==> src/rtl/ps2_pkg.sv <==
// Shared PS/2 scancode decoder types and constants: decoder states, prefix and
// overrun byte values, and the 10-bit key event record.
package ps2_pkg;

  typedef enum logic [1:0] {
    IDLE     = 2'd0,
    PFX_E0   = 2'd1,
    PFX_F0   = 2'd2,
    PFX_E0F0 = 2'd3
  } ps2_state_e;

  localparam logic [7:0] PS2_PFX_EXT = 8'hE0;
  localparam logic [7:0] PS2_PFX_BRK = 8'hF0;
  localparam logic [7:0] PS2_OVR0    = 8'h00;
  localparam logic [7:0] PS2_OVR1    = 8'hFF;

  typedef struct packed {
    logic       ext;
    logic       brk;
    logic [7:0] key;
  } ps2_evt_t;

  function automatic logic ps2_is_ovr(input logic [7:0] b);
    return (b == PS2_OVR0) || (b == PS2_OVR1);
  endfunction

endpackage

==> src/rtl/ps2_scan_ctrl_if.sv <==
// Byte-receiver and key-event consumer handshake of ps2_scan_ctrl.
interface ps2_scan_ctrl_if;
  logic       i_cap;
  logic [7:0] i_dap;
  logic       o_spa;
  logic       o_valid;
  logic [7:0] o_key;
  logic       o_ext;
  logic       o_brk;
  logic       i_ack;

  modport slave (
    input  i_cap, i_dap, i_ack,
    output o_spa, o_valid, o_key, o_ext, o_brk
  );

  modport master (
    output i_cap, i_dap, i_ack,
    input  o_spa, o_valid, o_key, o_ext, o_brk
  );
endinterface

==> src/rtl/ps2_evt_fifo.sv <==
// Key-event FIFO, power-of-two DEPTH; a push into a full FIFO is accepted
// when a pop happens in the same cycle.
module ps2_evt_fifo
  import ps2_pkg::*;
#(
  parameter int DEPTH = 4
) (
  input  logic     i_clk,
  input  logic     i_rst,
  input  logic     i_push,
  input  logic     i_pop,
  input  ps2_evt_t i_din,
  output ps2_evt_t o_dout,
  output logic     o_full,
  output logic     o_empty
);
  localparam int AW = (DEPTH > 1) ? $clog2(DEPTH) : 1;

  logic [AW-1:0] wr_q, rd_q;
  logic [AW:0]   cnt_q;
  ps2_evt_t      mem_q [DEPTH];
  logic          do_push_s, do_pop_s;

  assign o_full    = (cnt_q == (AW+1)'(DEPTH));
  assign o_empty   = (cnt_q == (AW+1)'(0));
  assign do_pop_s  = i_pop & ~o_empty;
  assign do_push_s = i_push & (~o_full | do_pop_s);
  assign o_dout    = mem_q[rd_q];

  // Storage, pointers (wrap naturally at DEPTH) and occupancy.
  always_ff @(posedge i_clk) begin
    if (i_rst) begin
      wr_q  <= '0;
      rd_q  <= '0;
      cnt_q <= '0;
      for (int i = 0; i < DEPTH; i++) mem_q[i] <= '0;
    end else begin
      if (do_push_s) begin
        mem_q[wr_q] <= i_din;
        wr_q        <= wr_q + AW'(1);
      end
      if (do_pop_s) rd_q <= rd_q + AW'(1);
      case ({do_push_s, do_pop_s})
        2'b10:   cnt_q <= cnt_q + (AW+1)'(1);
        2'b01:   cnt_q <= cnt_q - (AW+1)'(1);
        default: cnt_q <= cnt_q;
      endcase
    end
  end
endmodule

==> src/rtl/ps2_scan_ctrl.sv <==
// PS/2 scancode prefix decoder with key-event queue. Define PS2_SCAN_FIFO_EN
// for a FIFO_DEPTH-entry event FIFO; otherwise a single event register is used.
module ps2_scan_ctrl
  import ps2_pkg::*;
#(
  parameter int FIFO_DEPTH = 4
) (
  input  logic            i_clk,
  input  logic            i_rst,
  ps2_scan_ctrl_if.slave  bus,
  output logic            o_err,
  output logic [7:0]      o_err_cnt
);
  ps2_state_e state_q, state_d;
  logic       err_q, err_d;
  logic [7:0] err_cnt_q;
  logic       push_s, pop_s, spa_s, valid_s;
  ps2_evt_t   evt_s, head_s;

  // Decoder state, error pulse and saturating error counter.
  always_ff @(posedge i_clk) begin
    if (i_rst) begin
      state_q   <= IDLE;
      err_q     <= 1'b0;
      err_cnt_q <= 8'h00;
    end else begin
      state_q <= state_d;
      err_q   <= err_d;
      if (err_d && (err_cnt_q != 8'hFF)) err_cnt_q <= err_cnt_q + 8'd1;
    end
  end

  // Next state, error detection and event emission for each captured byte.
  always_comb begin
    state_d   = state_q;
    err_d     = 1'b0;
    push_s    = 1'b0;
    evt_s.key = bus.i_dap;
    evt_s.ext = (state_q == PFX_E0) || (state_q == PFX_E0F0);
    evt_s.brk = (state_q == PFX_F0) || (state_q == PFX_E0F0);
    if (bus.i_cap) begin
      if (!spa_s) begin
        err_d = 1'b1;
      end else if (ps2_is_ovr(bus.i_dap)) begin
        state_d = IDLE;
        err_d   = 1'b1;
      end else if (bus.i_dap == PS2_PFX_EXT) begin
        state_d = PFX_E0;
        err_d   = (state_q != IDLE);
      end else if (bus.i_dap == PS2_PFX_BRK) begin
        case (state_q)
          IDLE:    state_d = PFX_F0;
          PFX_E0:  state_d = PFX_E0F0;
          default: err_d   = 1'b1;
        endcase
      end else begin
        push_s  = 1'b1;
        state_d = IDLE;
      end
    end else begin
      state_d = state_q;
    end
  end

  assign pop_s = valid_s & bus.i_ack;

`ifdef PS2_SCAN_FIFO_EN
  logic full_s, empty_s;

  if ((FIFO_DEPTH < 2) || (FIFO_DEPTH > 16) ||
      ((FIFO_DEPTH & (FIFO_DEPTH - 1)) != 0)) begin : g_bad_depth
    $error("ps2_scan_ctrl: FIFO_DEPTH must be a power of two in 2..16");
  end

  ps2_evt_fifo #(.DEPTH(FIFO_DEPTH)) u_fifo (
    .i_clk   (i_clk),
    .i_rst   (i_rst),
    .i_push  (push_s),
    .i_pop   (pop_s),
    .i_din   (evt_s),
    .o_dout  (head_s),
    .o_full  (full_s),
    .o_empty (empty_s)
  );

  assign valid_s = ~empty_s;
  assign spa_s   = ~full_s;
`else
  ps2_evt_t evt_q;
  logic     valid_q;

  // Single-entry event holding register; a new push replaces a popped head.
  always_ff @(posedge i_clk) begin
    if (i_rst) begin
      evt_q   <= '0;
      valid_q <= 1'b0;
    end else if (push_s) begin
      evt_q   <= evt_s;
      valid_q <= 1'b1;
    end else if (pop_s) begin
      valid_q <= 1'b0;
    end
  end

  assign head_s  = evt_q;
  assign valid_s = valid_q;
  assign spa_s   = ~valid_q | bus.i_ack;
`endif

  assign bus.o_valid = valid_s;
  assign bus.o_key   = head_s.key;
  assign bus.o_ext   = head_s.ext;
  assign bus.o_brk   = head_s.brk;
  assign bus.o_spa   = spa_s;
  assign o_err       = err_q;
  assign o_err_cnt   = err_cnt_q;
endmodule
==> src/flat_wrapper.sv <==
// flat-port wrapper written by rule: the top's interface ports become plain ports
module ps2_scan_ctrl_flat import ps2_pkg::*;
#(
  parameter int FIFO_DEPTH = 4
)
  (i_clk, i_rst, o_err, o_err_cnt, bus_i_cap, bus_i_dap, bus_i_ack, bus_o_spa, bus_o_valid, bus_o_key, bus_o_ext, bus_o_brk);
  ps2_scan_ctrl_if bus_i ();
  input  logic i_clk;
  input  logic i_rst;
  output logic o_err;
  output logic [7:0] o_err_cnt;
  input wire logic [$bits(bus_i.i_cap)-1:0] bus_i_cap;
  input wire logic [$bits(bus_i.i_dap)-1:0] bus_i_dap;
  input wire logic [$bits(bus_i.i_ack)-1:0] bus_i_ack;
  output wire logic [$bits(bus_i.o_spa)-1:0] bus_o_spa;
  output wire logic [$bits(bus_i.o_valid)-1:0] bus_o_valid;
  output wire logic [$bits(bus_i.o_key)-1:0] bus_o_key;
  output wire logic [$bits(bus_i.o_ext)-1:0] bus_o_ext;
  output wire logic [$bits(bus_i.o_brk)-1:0] bus_o_brk;
  assign bus_i.i_cap = bus_i_cap;
  assign bus_i.i_dap = bus_i_dap;
  assign bus_i.i_ack = bus_i_ack;
  assign bus_o_spa = bus_i.o_spa;
  assign bus_o_valid = bus_i.o_valid;
  assign bus_o_key = bus_i.o_key;
  assign bus_o_ext = bus_i.o_ext;
  assign bus_o_brk = bus_i.o_brk;
  ps2_scan_ctrl #(.FIFO_DEPTH(FIFO_DEPTH)) u_core (.i_clk(i_clk), .i_rst(i_rst), .bus(bus_i), .o_err(o_err), .o_err_cnt(o_err_cnt));
endmodule
==> config.mk <==
export PLATFORM = ihp-sg13g2
export DESIGN_NAME = ps2_scan_ctrl_flat
export DESIGN_NICKNAME = d
export VERILOG_FILES = /design/src/rtl/ps2_pkg.sv /design/src/rtl/ps2_scan_ctrl_if.sv /design/src/rtl/ps2_evt_fifo.sv /design/src/rtl/ps2_scan_ctrl.sv /design/src/flat_wrapper.sv
export SDC_FILE = /design/constraint.sdc
export NUM_CORES = 1
export LEC_CHECK = 0
export BUFFER_PORTS_ARGS = -buffer_cell sg13g2_buf_2
export CAP_MARGIN = 0
export CORE_MARGIN = 20
export CORE_UTILIZATION = 53
export CTS_CLUSTER_DIAMETER = 80
export CTS_CLUSTER_SIZE = 5
export DETAILED_ROUTE_END_ITERATION = 6
export PLACE_DENSITY_LB_ADDON = 0.25
export SETUP_SLACK_MARGIN = 0.02
export SYNTH_ARGS = -nofsm -noshare
export SYNTH_HDL_FRONTEND = slang
export SYNTH_SLANG_ARGS = --single-unit
==> constraint.sdc <==
create_clock -name i_clk -period 1.3 [get_ports i_clk]
set_input_delay 0.065 -clock i_clk [delete_from_list [all_inputs] [get_ports i_clk]]
set_output_delay 0.065 -clock i_clk [all_outputs]
set_load 0.02 [all_outputs]
After elaboration in Yosys (flattened, before gate mapping)
Index checks and enable logic that the tools add are counted.

Input port bits: 12. Bits in registers: 22.

Bitwise logic cells: 3. Muxes and demuxes: 17. Eq/ne operators: 8. Add/sub/neg operators: 1. Reduce and logical (&&, ||, !) cells: 10.

Operators with widths (number): 8-bit == test (second input constant) (3); 1-bit 2-to-1 mux (13); 8-bit by 1-bit adder with 8-bit output (second input constant) (1); 8-bit zero test (1); 8-bit != test (second input constant) (1); 2-bit 2-to-1 mux (3); 5-bit by 2-bit != test with 1-bit output (second input constant) (1); 2-bit == test (second input constant) (2); 2-bit one-hot mux with 2 select lines (1); 2-bit nonzero test (2); 1-bit logical OR (3); 3-bit AND reduction (1); 2-bit by 1-bit == test with 1-bit output (second input constant) (1); 2-bit zero test (1); 2-bit OR reduction (1); 1-bit AND (1); 1-bit logical AND (1); 1-bit inverter (1); 1-bit bitwise OR (1).

Depth between registers and ports, before layout
Gate-level depths: netlist (run 1).

Depth after elaboration: 9. Mapped depth: 6. Mapped depth without buffers: 5.

Least setup slack after synthesis (run 1)
No wires, ideal clock.

Path kind: reg2reg. Start point: reg u_core.valid_q, in the netlist u_core.bus.o_valid. End point: reg u_core.evt_q, in the netlist u_core.bus.o_brk. Setup time: 0.122 ns. Data arrival time: 1.044 ns. Stages on the path, launching flop included: 7. Path slack: 0.134 ns. Path buffers: 1. Cells stage by stage: dfrbpq_1 -> nand2b_1 -> and2_1 -> o21ai_1 -> buf_8 -> mux2_1 -> nor2b_1.

Word-level cells in the longest chain between the ends: 4.

Ends and longest elaborated chain: start, declared (line ps2_scan_ctrl.sv:90) `logic valid_q;`; start signal, assigned (line ps2_scan_ctrl.sv:96) `valid_q <= 1'b0;`; start signal, assigned (line ps2_scan_ctrl.sv:99) `valid_q <= 1'b1;`; start signal, assigned (line ps2_scan_ctrl.sv:101) `valid_q <= 1'b0;`; 1-bit inverter (line ps2_scan_ctrl.sv:107) `assign spa_s = ~valid_q | bus.i_ack;`; 1-bit bitwise OR (line ps2_scan_ctrl.sv:107); net bus_o_spa (line flat_wrapper.sv:15) `output wire logic [$bits(bus_i.o_spa)-1:0] bus_o_spa;`; 1-bit 2-to-1 mux (line ps2_scan_ctrl.sv:42) `if (!spa_s) begin`; 1-bit 2-to-1 mux (line ps2_scan_ctrl.sv:41) `if (bus.i_cap) begin`; end signal, assigned (line ps2_scan_ctrl.sv:98) `evt_q <= evt_s;`; end, declared (line ps2_scan_ctrl.sv:89) `ps2_evt_t evt_q;`.

The timed path passes the listed nets, and every way through them passes these cells. A chain may end at the register's enable or synchronous reset.

Worst setup path after layout (run 1)
Start point: reg u_core.err_cnt_q[1], in the netlist u_core.o_err_cnt[1]. End point: reg u_core.err_cnt_q[3], in the netlist u_core.o_err_cnt[3].

Word-level cells in the longest chain between the ends: 2. Elaborated cells between the ends (all ways): 3.

Ends and longest elaborated chain: start, declared (line ps2_scan_ctrl.sv:16) `logic [7:0] err_cnt_q;`; start signal, assigned (line ps2_scan_ctrl.sv:29) `if (err_d && (err_cnt_q != 8'hFF)) err_cnt_q <= err_cnt_q + 8'd1;`; parallel branches: the longest is 2 deep, another holds 8-bit by 1-bit adder with 8-bit output.

Several ways; the timed one is not identified.

==> results of run 1 <==
-- final timing paths --
path	start	to	slack, ns	depth (start not counted)
min reg2reg	u_core.bus.o_key[4]	u_core.bus.o_key[4]	0.31	2
max	u_core.o_err_cnt[1]	u_core.o_err_cnt[3]	0.16	5
max reg2reg	u_core.o_err_cnt[1]	u_core.o_err_cnt[3]	0.16	5
min	bus_i_dap[4]	u_core.state_q[1]	0.09	3
-- final cells by class --
class,count,area [sq um]
clock buffer,5,45.4
clock inverter,2,10.9
fill,179,1180
inverter,5,27.2
multi-input combinational,87,971
sequential,22,1080
tie,22,160
timing repair buffer,41,365
-- worst register-to-register path: cells and delay by family, from the launching register on --
family,cells,stage delay [ns]
flip-flops,1,0.25
AND/OR/NAND/NOR,3,0.54
AO/OA/AOI/OAI,1,0.05
multiplexers,1,0.18
-- cells in the final DEF, fill, tap and decap left out, types with 4 or more instances in the layout --
cell type	instances
tiehi	22
nor2b_1	16
nor2_1	6
and3_1	4
buf_2	37
mux2_1	12
o21ai_1	10
dfrbpq_1	22
inv_1	7
a21oi_1	8
and2_1	7
buf_1	8
nand2_1	5
-- state kept, by name, summed over array words and instances, names as in the netlist --
name	count
u_core.o_err	1
u_core.bus.o_key	8
u_core.state_q	2
u_core.bus.o_ext	1
u_core.bus.o_valid	1
u_core.o_err_cnt	8
u_core.bus.o_brk	1
-- repair_timing --
action	in CTS	in global routing
gates resized for setup	0	0
hold endpoints to repair	1	0
hold buffers	1	0
setup buffers	0	0
-- stage by stage --
step                utilization  total power, mW  setup WS, ns
floorplan                     -             1.04         0.134
global placement          0.674             1.07         0.169
CTS                       0.693             1.30         0.169
global route              0.693             1.33        0.0621
finish                    0.693             1.29         0.164
detailed placement        0.674             1.08         0.125
-- where the power goes --
group / switching (mW) / total (mW) / internal [mW]
sequential: 0.00744 / 0.940 / 0.933
clock: 0.144 / 0.225 / 0.0816
combinational: 0.0629 / 0.122 / 0.0592
total: 0.214 / 1.29 / 1.07
-- cells by family (layout without fill, tap and decap cells) --
group	count (synthesis)	in the layout	synth area share
buffers and inverters	9	53	0.0406
muxes	14	14	0.120
AOI/OAI and AO/OA	23	23	0.108
DFF	22	22	0.503
other	1	22	0.00339
and+or+nand+nor	50	50	0.224
-- layer usage --
metal   GRT usage  up-vias  wire, um  share of wire
Metal2      0.151      412      2210           0.57
Metal5          0        -         0              0
Metal1          -      535         -              -
Metal4          0        0       118          0.030
Metal3     0.0733       20      1560           0.40
==> results.yml, run 1 <==
grt:
  globalRouteOverflowTotal: 0
  grtUsageTotal: 0.0534
  antenna_found_initial: 0
  grt_pass1_vias: 956
  grt_max_degree: 9
  grt_pass1_wl_um: 6090
routing:
  vias: 967
  wl_per_cell_um: 21.1
  drt_iter0_markers: 61
  finalWirelength_um: 3890
  routed_via_density: 5.26
  drcViolationCount: 0
  dr.pass1.iters: 4
  antenna_left: 0
critical_path:
  critPathBufInv: 0
  cp_slowest_cell: "dfrbpq_1"
  cp_common_cell: "and4_1"
  start_kind: "register"
  path_cells: "and4_1 -> nand3_1 -> and4_1 -> o21ai_1 -> mux2_1"
  critPathMaxStageDelay_ns: 0.25
  crit_type: "register to register"
  worstPathArrival_ns: 1.23
  critPathTopFamily: "simple AND/OR/NAND/NOR gates"
  path_max_fanout: 6
  crit_required_ns: 1.39
  worst_setup_path_end_kind: "register"
timing:
  worst_pin_slew_ns: 0.222
  holdWs_ns: 0.0877
  finalCritPeriodShare: 0.874
  finalMaxSlewViolations: 0
  slew_headroom: 0.912
  fin_crit_ns: 1.14
  rsz0062_at_grt: "false"
  fin_setup_tns_ns: 0
  skew_ns: 0.00566
  clock.fmax_ghz: 0.880
  setup_viol: 0
  drv_fanout: 0
  hold_viol: 0
floorplan:
  taps: 0
  chipHeight_um: 104
  die_area_sq_um: 10700
  coreArea_sq_um: 3830
  start_util: 0.559
  ioPinCount: 33
  die_w_um: 104
  rows: 16
clocking:
  ctsHtreeMaxLevel: 2
  worstSkewPairLatency_ns: 0.20
  cts_buffers: 5
  clkTransAtPathRegs_ns: 0.07
  cts_root_buffer: "buf_2"
  cts_tree: "built"
  clock-sinks: 22
  clk_path_buf_depth: 2
place:
  placed_area_sq_um: 2580
  portBuffers: 32
  place.gp.congestion: 0.512
  dp.cells: 176
  dp_hpwl_um: 3150
pwr:
  max-vdd-ir-drop_mv: 2.49
  p_leak_nw: 87.9
  p_per_area_nw_per_um2: 485
logic_synthesis:
  synth.most_common_cell: "dfrbpq_1"
  synth_area_leaders: "dfrbpq_1 (50%), mux2_1 (10%), nor2b_1 (6.8%), o21ai_1 (4.2%), a21oi_1 (3.4%)"
  ys.warnings.count: 1
  synth_commonest_cells: "dfrbpq_1 (22), nor2b_1 (16), mux2_1 (12), o21ai_1 (10), a21oi_1 (8)"
  synth.avg_cell_area_sq_um: 18.0
  netlist_area_sq_um: 2140
  synth-main-ff-cell: "dfrbpq_1"
  synth_top_cell_area_share: 0.503
  synthCells: 119
  yosys.area.top_type: "dfrbpq_1"
  yosysSeqAreaShare: 0.503
  yosysUniqueCellTypes: 27
  ys_ff_latch: 22
outcome:
  status: "completed"
hold_path:
  hp-class: "input port to register"
final_layout:
  layout.nets: 196
  fin_cells: 184
  drive_above_1_share: 0.234
  stdcell_area_sq_um: 2660
  antenna_cells: 0
  syn_to_final_growth_pct: 24.0
run:
  max_cap_violations: 0
Power figures use the tool's default switching activity.
==> inputs of run 2 (changes only) <==
--- a/config.mk
+++ b/config.mk
@@ -13,6 +13,7 @@
 export CTS_CLUSTER_SIZE = 5
 export DETAILED_ROUTE_END_ITERATION = 6
 export PLACE_DENSITY_LB_ADDON = 0.25
+export REMOVE_ABC_BUFFERS = 1
 export SETUP_SLACK_MARGIN = 0.02
 export SYNTH_ARGS = -nofsm -noshare
 export SYNTH_HDL_FRONTEND = slang
==> results.yml, run 2 (synthesis gave the netlist of run 1 again) <==
outcome:
  status: "completed"
place:
  dpl_worst_slack_ns: 0.127
  dp.cells: 175
  portBuffers: 32
  place.gp.congestion: 0.534
  dp_hpwl_um: 3110
floorplan:
  chipHeight_um: 104
  die_area_sq_um: 10700
  taps: 0
  start_util: 0.559
  ioPinCount: 33
  coreArea_sq_um: 3830
  die_w_um: 104
  rows: 16
final_layout:
  layout.nets: 194
  fin_cells: 182
  syn_to_final_growth_pct: 22.9
  multi_input_area_sq_um: 971
  antenna_cells: 0
  drive_above_1_share: 0.242
  layout_commonest_cell: "buf_2"
  final_cell_mix: "buf_2 (38), dfrbpq_1 (22), tiehi (22)"
  regArea_sq_um: 1080
  n_fill_cell: 197
grt:
  antenna_found_initial: 0
  globalRouteOverflowTotal: 0
  grt_pass1_vias: 962
  grt_max_degree: 9
  grtUsageTotal: 0.0518
  grt_pass1_wl_um: 5980
clocking:
  clkTransAtPathRegs_ns: 0.06
  cts_setup_buffers: 0
  ctsHtreeMaxLevel: 2
  clock-sinks: 22
  cts_buffers: 5
  cts_tree: "built"
  cts_root_buffer: "buf_2"
  hold_buffers: 0
  worstSkewPairLatency_ns: 0.20
  clk_path_buf_depth: 2
  cts_resized: 0
routing:
  drcViolationCount: 0
  vias: 983
  wl_per_cell_um: 20.9
  drt_iter0_markers: 66
  routed_via_density: 5.40
  metal3_length_um: 1540
  metal2Wirelength_um: 2130
  antenna_left: 0
  wl_metal4_um: 135
  finalWirelength_um: 3810
  dr.pass1.iters: 4
timing:
  setup_viol: 0
  fin_setup_tns_ns: 0
  fin_ws_ns: 0.164
  finalMaxSlewViolations: 0
  fin_crit_ns: 1.14
  hold_viol: 0
  rsz0062_at_grt: "false"
  worst_pin_slew_ns: 0.217
  slew_headroom: 0.913
  drv_fanout: 0
  finalCritPeriodShare: 0.874
  skew_ns: 0.00892
  clock.fmax_ghz: 0.880
critical_path:
  worst_setup_path_end_kind: "register"
  path_max_fanout: 6
  worstPathArrival_ns: 1.21
  crit_required_ns: 1.38
  start_kind: "register"
  crit_type: "register to register"
pwr:
  max-vdd-ir-drop_mv: 7.90
  p_leak_nw: 87.4
  p_per_area_nw_per_um2: 487
run:
  max_cap_violations: 0
hold_path:
  hp-class: "input port to register"
## run 2: cell types whose count changed in the layout (fill, tap and decap cells not counted), sizes merged
cell and change:
buf -1, dlygate4sd3 -1
## run 2: final timing paths
path | from | end | slack [ns] | cells past startpoint
setup / recovery | u_core.o_err_cnt[1] | u_core.o_err_cnt[3] | 0.16 | 5
hold / removal | i_rst | u_core.o_err_cnt[7] | 0.04 | 2
setup reg to reg | u_core.o_err_cnt[1] | u_core.o_err_cnt[3] | 0.16 | 5
hold reg to reg | u_core.bus.o_key[4] | u_core.bus.o_key[4] | 0.31 | 2
## run 2: power by group
part	switching, mW	internal (mW)	total, mW
clock	0.139	0.0815	0.221
combinational	0.0629	0.0576	0.121
sequential	0.00763	0.933	0.941
total	0.210	1.07	1.28
## run 2: final cells by class
type / count / area share
clock buffer: 5 / 0.0172
tie: 22 / 0.0606
sequential: 22 / 0.409
inverter: 5 / 0.0103
multi-input combinational: 87 / 0.368
clock inverter: 2 / 0.00413
timing repair buffer: 39 / 0.130
## run 2: through the flow
step | util | instance area [sq um] | hold slack, ns | total power [mW]
2_1_floorplan | - | 2240 | 0.118 | 1.03
3_3_place_gp | 0.673 | 2580 | 0.249 | 1.07
3_5_place_dp | 0.673 | 2580 | 0.247 | 1.08
4_1_cts | 0.688 | 2630 | 0.0366 | 1.29
5_1_grt | 0.688 | 2630 | 0.0285 | 1.33
6_report | 0.688 | 2630 | 0.0430 | 1.28
## run 2: layer usage
layer,part of all wire,vias up,track usage
Metal3,0.40,33,0.0730
Metal2,0.56,414,0.144
Metal1,-,536,-
Metal4,0.035,0,0
Metal5,0,-,0
## run 2: worst max-delay path: stages (launching register included)
cell and delay [ns]:
dfrbpq_1 0.24, and4_1 0.22, nand3_1 0.17, and4_1 0.14, o21ai_1 0.05, mux2_1 0.19
==> inputs of run 3 (changes only) <==
--- a/config.mk
+++ b/config.mk
@@ -8,7 +8,8 @@
 export BUFFER_PORTS_ARGS = -buffer_cell sg13g2_buf_2
 export CAP_MARGIN = 0
 export CORE_MARGIN = 20
-export CORE_UTILIZATION = 53
+export CORE_UTILIZATION = 54
+export CTS_BUF_LIST = sg13g2_buf_8
 export CTS_CLUSTER_DIAMETER = 80
 export CTS_CLUSTER_SIZE = 5
 export DETAILED_ROUTE_END_ITERATION = 6
==> results.yml, run 3 (synthesis gave the netlist of run 1 again) <==
routing:
  wl_metal4_um: 132
  drcViolationCount: 0
  finalWirelength_um: 4200
  dr.pass1.iters: 4
  antenna_left: 0
  vias: 1023
  metal2Wirelength_um: 2300
  metal3_length_um: 1760
  wl_per_cell_um: 22.9
  drt_iter0_markers: 80
  routed_via_density: 5.59
timing:
  slew_headroom: 0.908
  skew_ns: 0.00402
  clock.fmax_ghz: 0.857
  setup_viol: 0
  finalMaxSlewViolations: 0
  drv_fanout: 0
  fin_setup_tns_ns: 0
  worst_pin_slew_ns: 0.230
  fin_crit_ns: 1.17
  holdWs_ns: 0.151
  rsz0062_at_grt: "false"
  hold_viol: 0
  fin_ws_ns: 0.133
  finalCritPeriodShare: 0.898
floorplan:
  taps: 0
  die_w_um: 103
  rows: 15
  ioPinCount: 33
  start_util: 0.606
  coreArea_sq_um: 3540
  chipHeight_um: 103
  die_area_sq_um: 10600
clocking:
  cts_root_buffer: "buf_8"
  cts_setup_buffers: 0
  cts_buffers: 5
  cts_resized: 0
  clock-sinks: 22
  ctsHtreeMaxLevel: 2
  worstSkewPairLatency_ns: 0.14
  cts_tree: "built"
  clk_path_buf_depth: 2
  hold_buffers: 0
  clkTransAtPathRegs_ns: 0.03
pwr:
  max-vdd-ir-drop_mv: 2.45
  switchingPower_uw: 241
  power_frac_clock: 0.298
  p_total_mw: 1.53
  p_sw_frac: 0.158
  p_int_mw: 1.29
  seq_power_share: 0.621
  comb_power_share: 0.081
  p_per_area_nw_per_um2: 563
  p_leak_nw: 66.0
critical_path:
  crit_type: "register to register"
  crit_required_ns: 1.33
  r2r_slack_ns: 0.13
  worst_setup_path_end_kind: "register"
  r2r-end: "u_core.o_err_cnt[1]"
  r2r_cells: 5
  start_kind: "register"
  worstPathArrival_ns: 1.19
  rr_startpoint: "u_core.o_err_cnt[1]"
  path_max_fanout: 6
hold_path:
  holdPathStages: 3
  min-delay-start: "bus_i_dap[4]"
  whs_endpoint: "u_core.state_q[1]"
  hp-class: "input port to register"
place:
  place.gp.congestion: 0.516
  dp.cells: 176
  dpl_worst_slack_ns: 0.0205
  portBuffers: 32
  dp_hpwl_um: 3430
  placed_area_sq_um: 2590
final_layout:
  drive_above_1_share: 0.240
  layout.nets: 195
  post-route-util: 0.767
  stdcell_area_sq_um: 2710
  antenna_cells: 0
  layout_commonest_cell: "buf_2"
  fin_cells: 183
  n_fill_cell: 159
  final_cell_mix: "buf_2 (33), dfrbpq_1 (22), tiehi (22)"
  syn_to_final_growth_pct: 26.7
run:
  max_cap_violations: 0
outcome:
  status: "completed"
grt:
  grt_pass1_vias: 1031
  globalRouteOverflowTotal: 0
  grt_max_degree: 9
  grt_pass1_wl_um: 6570
  antenna_found_initial: 0
  grtUsageTotal: 0.0577
## run 3: cell types whose count changed in the layout (fill, tap and decap cells not counted), sizes merged
cell | previous run | this run
buf | 44 | 45
## run 3: worst max path at each step
stage,start,to,slack [ns]
6_report,u_core.o_err_cnt[1],u_core.o_err_cnt[1],0.13
5_1_grt,u_core.o_err_cnt[0],u_core.o_err_cnt[2],0.03
4_1_cts,u_core.o_err_cnt[1],u_core.o_err_cnt[2],0.15
3_5_place_dp,bus_i_dap[0],u_core.bus.o_key[7],0.02
3_3_place_gp,bus_i_dap[0],u_core.bus.o_key[7],0.14
2_1_floorplan,u_core.bus.o_valid,u_core.bus.o_key[0],0.03
## run 3: critical path: stages (launching register included)
cell,delay [ns]
dfrbpq_1,0.24
and4_1,0.23
nand3_1,0.19
and2_1,0.14
o21ai_1,0.07
mux2_1,0.19
## run 3: final cells by class
cell class	count	area [sq um]	area share
clock buffer	5	118	0.0434
clock inverter	2	10.9	0.00401
inverter	5	27.2	0.0100
multi-input combinational	87	971	0.358
sequential	22	1080	0.397
tie	22	160	0.0588
timing repair buffer	40	350	0.129
## run 3: metal layers
layer,global-route usage,part of all wire,up-vias
Metal1,-,-,536
Metal2,0.155,0.55,458
Metal3,0.0848,0.42,29
Metal4,0,0.031,0
Metal5,0,0,-
## run 3: power groups by stage
stage | Sequential (mW) | Combinational, mW | Clock (mW)
detailed placement | 0.958 | 0.121 | 0
global placement | 0.957 | 0.118 | 0
global route | 0.951 | 0.134 | 0.488
CTS | 0.950 | 0.123 | 0.466
floorplan | 0.967 | 0.0588 | 0
finish | 0.950 | 0.123 | 0.456
